--- config.mk ---
export PLATFORM = asap7
export DESIGN_NAME = flasher_arbiter_flat
export DESIGN_NICKNAME = d
export VERILOG_FILES = /design/src/rtl/flasher_arb_pkg.sv /design/src/rtl/flasher_arbiter_if.sv /design/src/rtl/rr_arbiter.sv /design/src/rtl/flasher_arbiter.sv /design/src/flat_wrapper.sv
export SDC_FILE = /design/constraint.sdc
export NUM_CORES = 1
export LEC_CHECK = 0
export BUFFER_PORTS_ARGS = -buffer_cell BUFx2_ASAP7_75t_R
export CAP_MARGIN = 20
export CORE_ASPECT_RATIO = 0.5
export CORE_UTILIZATION = 40
export CORNER = TC
export CTS_CLUSTER_DIAMETER = 20
export DETAILED_ROUTE_END_ITERATION = 10
export MAX_ROUTING_LAYER = M5
export PLACE_DENSITY = 0.63
export SYNTH_ARGS = -nofsm -noshare
export SYNTH_HDL_FRONTEND = slang
export SYNTH_SLANG_ARGS = --single-unit
--- constraint.sdc ---
# times in ps, capacitances in fF
create_clock -name clk -period 730 [get_ports clk]
set_clock_uncertainty 5 [all_clocks]
set_input_delay 219 -clock clk [delete_from_list [all_inputs] [get_ports clk]]
set_output_delay 219 -clock clk [all_outputs]
set_load 0.5 [all_outputs]
--- src/rtl/flasher_arb_pkg.sv ---
// Shared types and constants for the flasher arbiter slice.
package flasher_arb_pkg;

    localparam int unsigned LED_W = 16;

    typedef enum logic [2:0] {
        ST_IDLE,
        ST_ISSUE,
        ST_WAIT_START,
        ST_RUN,
        ST_GAP
    } arb_state_e;

    // Width of a saturating counter able to hold run_timeout.
    function automatic int unsigned cnt_width(input int unsigned run_timeout);
        return (run_timeout < 1) ? 1 : $clog2(run_timeout + 1);
    endfunction

endpackage

--- src/rtl/flasher_arbiter_if.sv ---
// Request/grant and LED-bank signals between requesters, flasher and arbiter.
interface flasher_arbiter_if
    import flasher_arb_pkg::*;
#(
    parameter int unsigned NREQ = 4
);

    logic [NREQ-1:0]  req;
    logic [LED_W-1:0] led;
    logic             flick;
    logic [NREQ-1:0]  gnt;
    logic             busy;
    logic             done;
    logic             err;

    // Environment side: requesters plus the flasher's LED bus.
    modport master (
        output req, led,
        input  flick, gnt, busy, done, err
    );

    // Arbiter side.
    modport slave (
        input  req, led,
        output flick, gnt, busy, done, err
    );

endinterface

--- src/rtl/rr_arbiter.sv ---
// Round-robin pick: combinational one-hot selection from a rotating pointer.
module rr_arbiter
    import flasher_arb_pkg::*;
#(
    parameter int unsigned NREQ = 4
) (
    input  logic            clk,
    input  logic            rst,
    input  logic [NREQ-1:0] req_i,
    input  logic            accept_i,
    output logic            valid_c_o,
    output logic [NREQ-1:0] pick_c_o
);

    localparam int unsigned PTR_W = (NREQ > 1) ? $clog2(NREQ) : 1;

    logic [PTR_W-1:0] ptr_q;
    logic [PTR_W-1:0] ptr_d;
    logic [PTR_W-1:0] sel_c;
    logic             found_c;
    int unsigned      idx_c;

    // First requesting index at or above the pointer, wrapping past NREQ-1.
    always_comb begin
        found_c  = 1'b0;
        sel_c    = '0;
        pick_c_o = '0;
        idx_c    = 0;
        for (int unsigned k = 0; k < NREQ; k++) begin
            idx_c = 32'(ptr_q) + k;
            if (idx_c >= NREQ) begin
                idx_c = idx_c - NREQ;
            end
            if (!found_c && req_i[PTR_W'(idx_c)]) begin
                found_c                 = 1'b1;
                sel_c                   = PTR_W'(idx_c);
                pick_c_o[PTR_W'(idx_c)] = 1'b1;
            end
        end
        valid_c_o = found_c;
    end

    // Pointer moves to just past the winner, modulo NREQ.
    always_comb begin
        ptr_d = (sel_c == PTR_W'(NREQ - 1)) ? '0 : sel_c + PTR_W'(1);
    end

    // Pointer advances only when the pick is actually taken.
    always_ff @(posedge clk) begin
        if (rst) begin
            ptr_q <= '0;
        end else if (accept_i && found_c) begin
            ptr_q <= ptr_d;
        end
    end

endmodule

--- src/rtl/flasher_arbiter.sv ---
// Shares one flasher LED bank among NREQ requesters: grant, flick, track run.
module flasher_arbiter
    import flasher_arb_pkg::*;
#(
    parameter int unsigned NREQ          = 4,
    parameter int unsigned FLICK_CYCLES  = 1,
    parameter int unsigned START_TIMEOUT = 15,
    parameter int unsigned RUN_TIMEOUT   = 255,
    parameter int unsigned GAP_CYCLES    = 4
) (
    input  logic              clk,
    input  logic              rst,
    flasher_arbiter_if.slave  arb_if
);

    localparam int unsigned CNT_W = cnt_width(RUN_TIMEOUT);

    arb_state_e       state_q;
    logic [CNT_W-1:0] cnt_q;
    logic [CNT_W-1:0] cnt_inc;
    logic [NREQ-1:0]  gnt_q;
    logic             flick_q;
    logic             busy_q;
    logic             done_q;
    logic             err_q;

    logic [NREQ-1:0]  pick_oh;
    logic             pick_valid;
    logic             accept;
    logic             led_nz;

    assign accept  = (state_q == ST_IDLE);
    assign led_nz  = |arb_if.led;
    // Counter saturates at all-ones rather than wrapping.
    assign cnt_inc = (cnt_q == '1) ? cnt_q : cnt_q + CNT_W'(1);

    rr_arbiter #(
        .NREQ (NREQ)
    ) u_rr (
        .clk       (clk),
        .rst       (rst),
        .req_i     (arb_if.req),
        .accept_i  (accept),
        .valid_c_o (pick_valid),
        .pick_c_o  (pick_oh)
    );

    // Arbitration FSM with registered grant, flick and status pulses.
    always_ff @(posedge clk) begin
        if (rst) begin
            state_q <= ST_IDLE;
            cnt_q   <= '0;
            gnt_q   <= '0;
            flick_q <= 1'b0;
            busy_q  <= 1'b0;
            done_q  <= 1'b0;
            err_q   <= 1'b0;
        end else begin
            done_q <= 1'b0;
            err_q  <= 1'b0;
            unique case (state_q)
                ST_IDLE: begin
                    cnt_q <= '0;
                    if (pick_valid) begin
                        gnt_q   <= pick_oh;
                        flick_q <= 1'b1;
                        busy_q  <= 1'b1;
                        state_q <= ST_ISSUE;
                    end
                end
                ST_ISSUE: begin
                    if (cnt_inc >= CNT_W'(FLICK_CYCLES)) begin
                        flick_q <= 1'b0;
                        cnt_q   <= '0;
                        state_q <= ST_WAIT_START;
                    end else begin
                        cnt_q <= cnt_inc;
                    end
                end
                ST_WAIT_START: begin
                    if (led_nz) begin
                        cnt_q   <= '0;
                        state_q <= ST_RUN;
                    end else if (cnt_inc >= CNT_W'(START_TIMEOUT)) begin
                        err_q   <= 1'b1;
                        gnt_q   <= '0;
                        cnt_q   <= '0;
                        state_q <= ST_GAP;
                    end else begin
                        cnt_q <= cnt_inc;
                    end
                end
                ST_RUN: begin
                    if (!led_nz) begin
                        done_q  <= 1'b1;
                        gnt_q   <= '0;
                        cnt_q   <= '0;
                        state_q <= ST_GAP;
                    end else if (cnt_inc >= CNT_W'(RUN_TIMEOUT)) begin
                        err_q   <= 1'b1;
                        gnt_q   <= '0;
                        cnt_q   <= '0;
                        state_q <= ST_GAP;
                    end else begin
                        cnt_q <= cnt_inc;
                    end
                end
                ST_GAP: begin
                    if (cnt_inc >= CNT_W'(GAP_CYCLES)) begin
                        cnt_q   <= '0;
                        busy_q  <= 1'b0;
                        state_q <= ST_IDLE;
                    end else begin
                        cnt_q <= cnt_inc;
                    end
                end
                default: begin
                    state_q <= ST_IDLE;
                    cnt_q   <= '0;
                    gnt_q   <= '0;
                    flick_q <= 1'b0;
                    busy_q  <= 1'b0;
                end
            endcase
        end
    end

    assign arb_if.flick = flick_q;
    assign arb_if.gnt   = gnt_q;
    assign arb_if.busy  = busy_q;
    assign arb_if.done  = done_q;
    assign arb_if.err   = err_q;

endmodule

--- src/flat_wrapper.sv ---
// flat-port wrapper written by rule: the top's interface ports become plain ports
module flasher_arbiter_flat import flasher_arb_pkg::*;
#(
    parameter int unsigned NREQ          = 4,
    parameter int unsigned FLICK_CYCLES  = 1,
    parameter int unsigned START_TIMEOUT = 15,
    parameter int unsigned RUN_TIMEOUT   = 255,
    parameter int unsigned GAP_CYCLES    = 4
)
  (clk, rst, arb_if_req, arb_if_led, arb_if_flick, arb_if_gnt, arb_if_busy, arb_if_done, arb_if_err);
  flasher_arbiter_if #(.NREQ(NREQ)) arb_if_i ();
  input  logic clk;
  input  logic rst;
  input wire logic [$bits(arb_if_i.req)-1:0] arb_if_req;
  input wire logic [$bits(arb_if_i.led)-1:0] arb_if_led;
  output wire logic [$bits(arb_if_i.flick)-1:0] arb_if_flick;
  output wire logic [$bits(arb_if_i.gnt)-1:0] arb_if_gnt;
  output wire logic [$bits(arb_if_i.busy)-1:0] arb_if_busy;
  output wire logic [$bits(arb_if_i.done)-1:0] arb_if_done;
  output wire logic [$bits(arb_if_i.err)-1:0] arb_if_err;
  assign arb_if_i.req = arb_if_req;
  assign arb_if_i.led = arb_if_led;
  assign arb_if_flick = arb_if_i.flick;
  assign arb_if_gnt = arb_if_i.gnt;
  assign arb_if_busy = arb_if_i.busy;
  assign arb_if_done = arb_if_i.done;
  assign arb_if_err = arb_if_i.err;
  flasher_arbiter #(.NREQ(NREQ), .FLICK_CYCLES(FLICK_CYCLES), .START_TIMEOUT(START_TIMEOUT), .RUN_TIMEOUT(RUN_TIMEOUT), .GAP_CYCLES(GAP_CYCLES)) u_core (.clk(clk), .rst(rst), .arb_if(arb_if_i));
endmodule
Word level (Yosys, flattened, before mapping)
Cells that the tools add are included. W data, S select, Z words.

Add/subtract/negate cells: 9. Order comparisons: 16. Equality and inequality tests: 13. Muxes and demuxes: 66. Bitwise gates (word level): 7. Reductions and logical operators: 21.

Operators with widths (count): $mux W8 (7); $mux W4 (9); $pmux W8 S4 (1); $mux W3 (7); $mux W1 (20); $mux W2 (9); $pmux W4 S4 (1); $reduce_or A16 Y1 (1); $pmux W3 S5 (1); $lt A2 B3 Y1 const B (4); $or A4 B4 Y4 (3); $reduce_and A5 Y1 (2); $ge A3 B3 Y1 const B (3); $add A8 B1 Y8 const B (1); $bmux W1 S2 (4); $demux W1 S2 (4); $eq A8 B8 Y1 const B (1); $ge A2 B1 Y1 const B (4); $ge A8 B1 Y1 const B (1); $ge A8 B3 Y1 const B (1); $ge A8 B4 Y1 const B (1); $ge A8 B8 Y1 const B (1); $logic_and A1 B1 Y1 (8); $ne A2 B1 Y1 const B (4); 20 further kinds (34).

Flip-flop bits (word level): 21. Input bits: 22. Output and inout bits: 8. Word-level logic and storage cells: 140.

Logic depth before layout (Yosys ltp)
Gate-level depths: netlist (run 1).

Word-level depth: 16. Gate-level depth with buffers: 6. Gate-level depth less buffers: 5.

By module
From an unflattened synthesis (run 1), not the netlist that was laid out.

Cells, all modules: 180. Area total of the unflattened synthesis: 20.951 sq um.

Modules (own cells, without submodules): flasher_arbiter (times used 1, cells an instance 139, area each 16.228 sq um, sequential area each 5.540 sq um); rr_arbiter (times used 1, cells an instance 41, area each 4.724 sq um, sequential area each 0.583 sq um).

Worst setup path after synthesis (run 1)
Ideal clock, no wire load.

Path type: input port to flip-flop. Start: input arb_if_led[4]. End: register u_core.gnt_q[0], in the netlist u_core.arb_if.gnt[0]. Setup time: 6.3 ps. Arrival: 415.9 ps. Required time: 718.7 ps. Slack: 302.8 ps. Stages on the path: 5. Path buffers: 0. Cell sequence: OR4x1 OR4x2 AND3x2 OR4x1 AO32x1.

Longest elaborated chain between the ends: 3. Elaborated cells on any way between the ends: 6. Classes of those cells: 2 x eq/ne; 2 x mux; 2 x reduce/logical.

Ends and longest elaborated chain: start, declared (line flat_wrapper.sv:15) `input wire logic [$bits(arb_if_i.led)-1:0] arb_if_led;`; $reduce_or A16 Y1 * (line flasher_arbiter.sv:33) `assign led_nz = |arb_if.led;`; $ne A3 B3 Y1 (no line), or another cell as far along; $reduce_and A5 Y1 (no line) / $pmux W4 S4 (equally long branches); end signal, assigned (line flasher_arbiter.sv:65) `gnt_q <= pick_oh;`; end, declared (line flasher_arbiter.sv:21) `logic [NREQ-1:0] gnt_q;`.

Every way passes the cells marked *; elsewhere a longest branch is shown, timed or not. A chain may end at the register's enable or synchronous reset.

Worst setup path in the final report (run 1)
Start: input arb_if_led[5]. End: register u_core.gnt_q[0], in the netlist u_core.arb_if.gnt[0].

The elaborated chain is that of the path after synthesis.

==> results.py, run 1 <==
metrics = {
    "clock_tree": {
        "cts_tree": "built",
        "hold_buffers": 0,
        "cts_resized": 0,
        "clk_latency_ps": 48,
        "clkSlewWorstSetupHoldPaths_ps": 35,
        "numCtsBuffers": 3,
        "htree_levels": 1,
        "cts.path.max_buffers": 2,
        "cts_root_buf": "BUFx2",
        "post-cts-setup-buffers": 0,
        "clock-sinks": 21,
    },
    "min_path": {
        "hp-class": "reg -> reg",
    },
    "grt": {
        "grt-ovfl-total": 0,
        "grt_use_total_pct": 7.391,
        "grt_pass1_vias": 1484,
        "grt_pass1_wl_um": 623,
        "grt_start_max_net_pins": 12,
    },
    "logic_synthesis": {
        "synthArstFlopShare_pct": 0,
        "yosys.area.top_type": "DFFHQNx1",
        "synth_area_sq_um": 19.48,
        "synth_fp_nets": 189,
        "yosys_warnings": 1,
        "synth_top_area_share_pct": 31.44,
        "yosysUniqueCellTypes": 27,
        "synthCells": 167,
        "synthFlopType": "DFFHQNx1",
        "yosysSeqAreaShare_pct": 31.44,
        "ys_seq_elements": 21,
        "avgSynthCellArea_sq_um": 0.1166,
        "synth_area_leaders": "DFFHQNx1 31%, AND3x1 6.3%, AO21x1 6.3%, INVx1 4.9%, NAND2x1 4.9%",
    },
    "floorplanning": {
        "ioPinCount": 30,
        "dieArea_sq_um": 82.29,
        "num_rows": 17,
        "chipWidth_um": 11.87,
        "core_area_sq_um": 45.11,
        "initial_core_util_pct": 43.18,
        "die_h_um": 6.934,
    },
    "timing": {
        "slew_headroom_pct": 73.06,
        "fin_setup_tns_ps": 0,
        "hold_violations": 0,
        "min_period_over_period_pct": 55.00,
        "min_period_ps": 401.5,
        "worstMarginPinSlew_ps": 86.21,
        "drv_slew": 0,
        "max_freq_mhz": 2491,
        "setup_violations": 0,
        "rsz0062_at_grt": "false",
    },
    "final_layout": {
        "diodes": 0,
        "final_nets": 213,
        "drive_gt1_share_pct": 30.00,
        "layout_common_cells": "33 x BUFx2, 22 x INVx1, 21 x DFFHQNx1",
        "layout_commonest_cell": "BUFx2",
        "area_growth_pct": 13.62,
        "nFillCells": 242,
        "ff_latch_area_sq_um": 6.124,
        "multi_input_area_sq_um": 11.65,
    },
    "routing": {
        "drtPass1Iterations": 2,
        "antenna_left": 0,
        "via_per_inst": 7.036,
        "vias": 1576,
        "drc": 0,
        "avgRoutedWirePerCell_um": 1.652,
        "initialDrtViolationCount": 12,
        "wl_m2_um": 148,
        "wl_m3_um": 173,
        "dr_wl_m4_um": 19,
        "routed_wl_um": 370,
    },
    "critical_path": {
        "path_max_fanout": 7,
        "path_class": "in -> reg",
        "path_delay_family": "simple AND/OR/NAND/NOR gates",
        "required_ps": 772,
        "cp-start-kind": "primary input",
        "end_kind": "flip-flop",
        "max_stage_delay_ps": 57,
        "path_common_cell": "OR4x1",
        "path_buf_inv": 1,
        "cp.arrival_ps": 444,
        "cp_cell_sequence": "BUFx2, OR4x1, OR4x2, AND3x2, OR4x1, AO32x1",
        "cpMaxStageDelayCell": "OR4x2",
    },
    "flow_run": {
        "maxCapViolations": 0,
    },
    "pwr": {
        "ir_drop_mv": 2.055,
        "p_leak_nw": 18.51,
        "power_density_mw_per_mm2": 6309,
        "power_w": 0.0001396,
    },
    "place": {
        "portBuffers": 29,
        "dp_hpwl_um": 292.6,
        "gp_congestion": 0.5475,
    },
    "status": {
        "status": "complete, no violations",
    },
}
through the flow:
step | hold slack (ps) | setup slack [ps] | util [%] | instance area [sq um] | instances
floorplan | 59.29 | 302.8 | - | 19.48 | 167
finish | 60.12 | 328.5 | 49.06 | 22.13 | 224
global placement | 61.11 | 277.7 | 48.42 | 21.84 | 220
global route | 63.16 | 327.7 | 49.06 | 22.13 | 224
detailed placement | 61.98 | 275.2 | 48.42 | 21.84 | 220
CTS | 60.40 | 328.6 | 49.06 | 22.13 | 224
metal layers:
metal  part of all wire [%]  up-vias  GRT usage (%)
M6                        0        0              -
M5                      7.8        0          3.044
M7                        0        -              -
M2                       40      824          12.77
M4                      5.1       36          1.347
M3                       47       75          10.65
M1                        -      641              -
registers in the layout (all words and copies together) (netlist names):
register	flops
u_core.cnt_q	8
u_core.arb_if.gnt	4
u_core.state_q	3
u_core.u_rr.ptr_q	2
u_core.arb_if.busy	1
u_core.arb_if.done	1
u_core.arb_if.err	1
u_core.arb_if.flick	1
report_power, final:
| part | switching [W] | leakage [nW] | total [W] | internal (W) |
|---|---|---|---|---|
| Clock | 0.0000103 | 0.273 | 0.0000160 | 0.00000561 |
| Sequential | 0.00000948 | 4.66 | 0.0000561 | 0.0000466 |
| Combinational | 0.0000335 | 13.6 | 0.0000676 | 0.0000340 |
| Total | 0.0000534 | 18.5 | 0.000140 | 0.0000862 |
cells by family (layout without fill, tap and decap cells):
logic type,Yosys count,in the layout,synth area share (%)
buffers and inverters,32,55,8.757
DFF,21,21,31.44
AOI/OAI and AO/OA,48,48,27.69
xor gates and xnor gates,1,1,0.8234
and+or+nand+nor,65,65,31.29
worst reg2reg max path, stage delays in order (launching register included):
cell      delay [ps]
DFFHQNx1          82
OR3x1             49
OR3x1             37
AND3x2            25
OR4x1             48
AO32x1            36
path summary, 6_finish.rpt:
| check | startpoint | endpoint | slack (ps) | cells past startpoint |
|---|---|---|---|---|
| setup / recovery | arb_if_led[5] | u_core.arb_if.gnt[0] | 328 | 6 |
| hold / removal | u_core.arb_if.busy | u_core.arb_if.busy | 60 | 2 |
| setup reg to reg | u_core.cnt_q[5] | u_core.arb_if.gnt[0] | 448 | 5 |
| hold reg to reg | u_core.arb_if.busy | u_core.arb_if.busy | 60 | 2 |
final cells by class:
class,count,area share (%)
clock buffer,4,1.318
multi-input combinational,114,52.64
timing repair buffer,29,9.552
sequential,21,27.67
inverter,22,4.348
tap,34,4.480
Yosys cell counts (all sizes together) (2+ instances only):
cell and number:
OA21 7, AO32 4, DFFHQN 21, AO22 3, BUF 10, AND4 2, OA211 7, NOR2 8
OR4 10, AND5 2, AND3 15, NOR3 2, AOI21 4, AO21 14, OR2 3, AND2 3
OAI21 5, INV 22, OR3 9, AOI211 2, NAND2 11
Note: power is estimated with default switching activity, not from simulation.
==> run 2: changes to the inputs <==
Clock period 730 ps to 420 ps, I/O delays scaled along.
==> run 2 against run 1 <==
- global-route usage increased by 0.20 points
- non-clock buffer count increased by 1
- worst hold slack improved by 0.10 ps
- cell count increased by 0.45%
- flip-flop and latch count unchanged
- via count increased by 0.89%
- die area unchanged
- sequential power increased by 74%
- final area increased by 0.99%
- routed wire length increased by 3.2%
- critical endpoint unchanged
- largest power group unchanged
- highest routed layer unchanged
==> results.py, run 2 (synthesis results as in run 1) <==
metrics = {
    "status": {
        "status": "complete, no violations",
    },
    "clock_tree": {
        "clkSlewWorstSetupHoldPaths_ps": 39,
        "clk_latency_ps": 49,
        "cts_root_buf": "BUFx2",
        "hold_buffers": 0,
        "clock-sinks": 21,
        "cts.path.max_buffers": 2,
        "numCtsBuffers": 3,
        "htree_levels": 1,
        "cts_tree": "built",
        "cts_resized": 0,
        "post-cts-setup-buffers": 0,
    },
    "final_layout": {
        "largest_register_ff_count": 8,
        "drive_gt1_share_pct": 30.37,
        "ff_latch_area_sq_um": 6.124,
        "layout_commonest_cell": "BUFx2",
        "multi_input_area_sq_um": 11.65,
        "final_nets": 214,
        "layout_common_cells": "32 x BUFx2, 22 x INVx1, 21 x DFFHQNx1",
        "diodes": 0,
        "top_register": "u_core.cnt_q",
        "final_cells": 225,
        "nFillCells": 278,
        "area_growth_pct": 14.74,
    },
    "grt": {
        "grt_pass1_wl_um": 629,
        "grt_use_total_pct": 7.595,
        "grt_start_max_net_pins": 13,
        "grt-ovfl-total": 0,
        "grt_pass1_vias": 1469,
    },
    "timing": {
        "holdWs_ps": 60.23,
        "worstMarginPinSlew_ps": 89.47,
        "rsz0062_at_grt": "false",
        "min_period_ps": 310.7,
        "fin_setup_tns_ps": 0,
        "setup_violations": 0,
        "min_period_over_period_pct": 73.97,
        "max_freq_mhz": 3219,
        "drv_slew": 0,
        "hold_violations": 0,
        "slew_headroom_pct": 72.04,
    },
    "routing": {
        "drc": 0,
        "routed_wl_um": 382,
        "wl_m2_um": 148,
        "initialDrtViolationCount": 25,
        "dr_wl_m4_um": 23,
        "via_per_inst": 7.067,
        "wl_m3_um": 181,
        "drtPass1Iterations": 3,
        "avgRoutedWirePerCell_um": 1.698,
        "antenna_left": 0,
        "vias": 1590,
    },
    "critical_path": {
        "cp-start-kind": "primary input",
        "path_class": "in -> reg",
        "required_ps": 461,
        "reg2reg_depth": 5,
        "end_kind": "flip-flop",
        "cp.arrival_ps": 351,
        "path_max_fanout": 7,
    },
    "floorplanning": {
        "core_area_sq_um": 45.11,
        "die_h_um": 6.934,
        "ioPinCount": 30,
        "chipWidth_um": 11.87,
        "dieArea_sq_um": 82.29,
        "initial_core_util_pct": 43.18,
        "num_rows": 17,
    },
    "pwr": {
        "power_density_mw_per_mm2": 11260,
        "power_w": 0.0002516,
        "p_leak_nw": 18.85,
        "ir_drop_mv": 3.275,
    },
    "place": {
        "dp_hpwl_um": 303.3,
        "dp_cells": 221,
        "gp_congestion": 0.5656,
        "portBuffers": 29,
    },
    "flow_run": {
        "maxCapViolations": 0,
    },
    "min_path": {
        "holdPathStages": 2,
        "hp-class": "reg -> reg",
    },
}
## run 2: cell types whose count changed in the layout (fill, tap and decap cells not counted)
cell,previous run,this run
BUFx2,33,32
BUFx3,0,1
BUFx10,0,1
## run 2: layout make-up
class,count,share of cell area [%]
clock buffers,4,1.892
well taps,34,4.436
flip-flops and latches,21,27.40
inverters,22,4.305
multi-input cells,114,52.12
repair buffers,30,9.850
## run 2: where the power goes
group,switching [W],total (W),internal [W],leakage (nW)
registers,0.0000166,0.0000976,0.0000810,4.66
logic,0.0000587,0.000118,0.0000593,13.7
clock network,0.0000186,0.0000360,0.0000173,0.512
## run 2: path summary, 6_finish.rpt
path	from	end	slack, ps
setup reg to reg	u_core.cnt_q[5]	u_core.arb_if.gnt[0]	134
hold reg to reg	u_core.arb_if.busy	u_core.arb_if.busy	60
setup / recovery	arb_if_led[4]	u_core.arb_if.gnt[0]	109
hold / removal	u_core.arb_if.busy	u_core.arb_if.busy	60
## run 2: through the flow
step                      instance area (sq um)  setup slack (ps)  utilization, %
after floorplan                           19.48             85.77               -
after global placement                    21.93             60.91           48.61
after detailed placement                  21.93             57.67           48.61
after CTS                                 22.35             110.8           49.55
after global routing                      22.35             107.4           49.55
final                                     22.35             109.3           49.55
## run 2: per-layer routing
| metal | global-route usage [%] | vias to the layer above | part of all wire [%] |
|---|---|---|---|
| M7 | - | - | 0 |
| M5 | 3.302 | 0 | 7.6 |
| M1 | - | 643 | - |
| M4 | 1.796 | 33 | 6.0 |
| M2 | 12.46 | 834 | 39 |
| M6 | - | 0 | 0 |
| M3 | 11.07 | 80 | 47 |
## run 2: worst max-delay path, cell delays in order
cell and delay (ps):
BUFx2 15, OR4x1 36, OR4x2 58, AND3x2 30, OR4x1 48, AO32x1 36
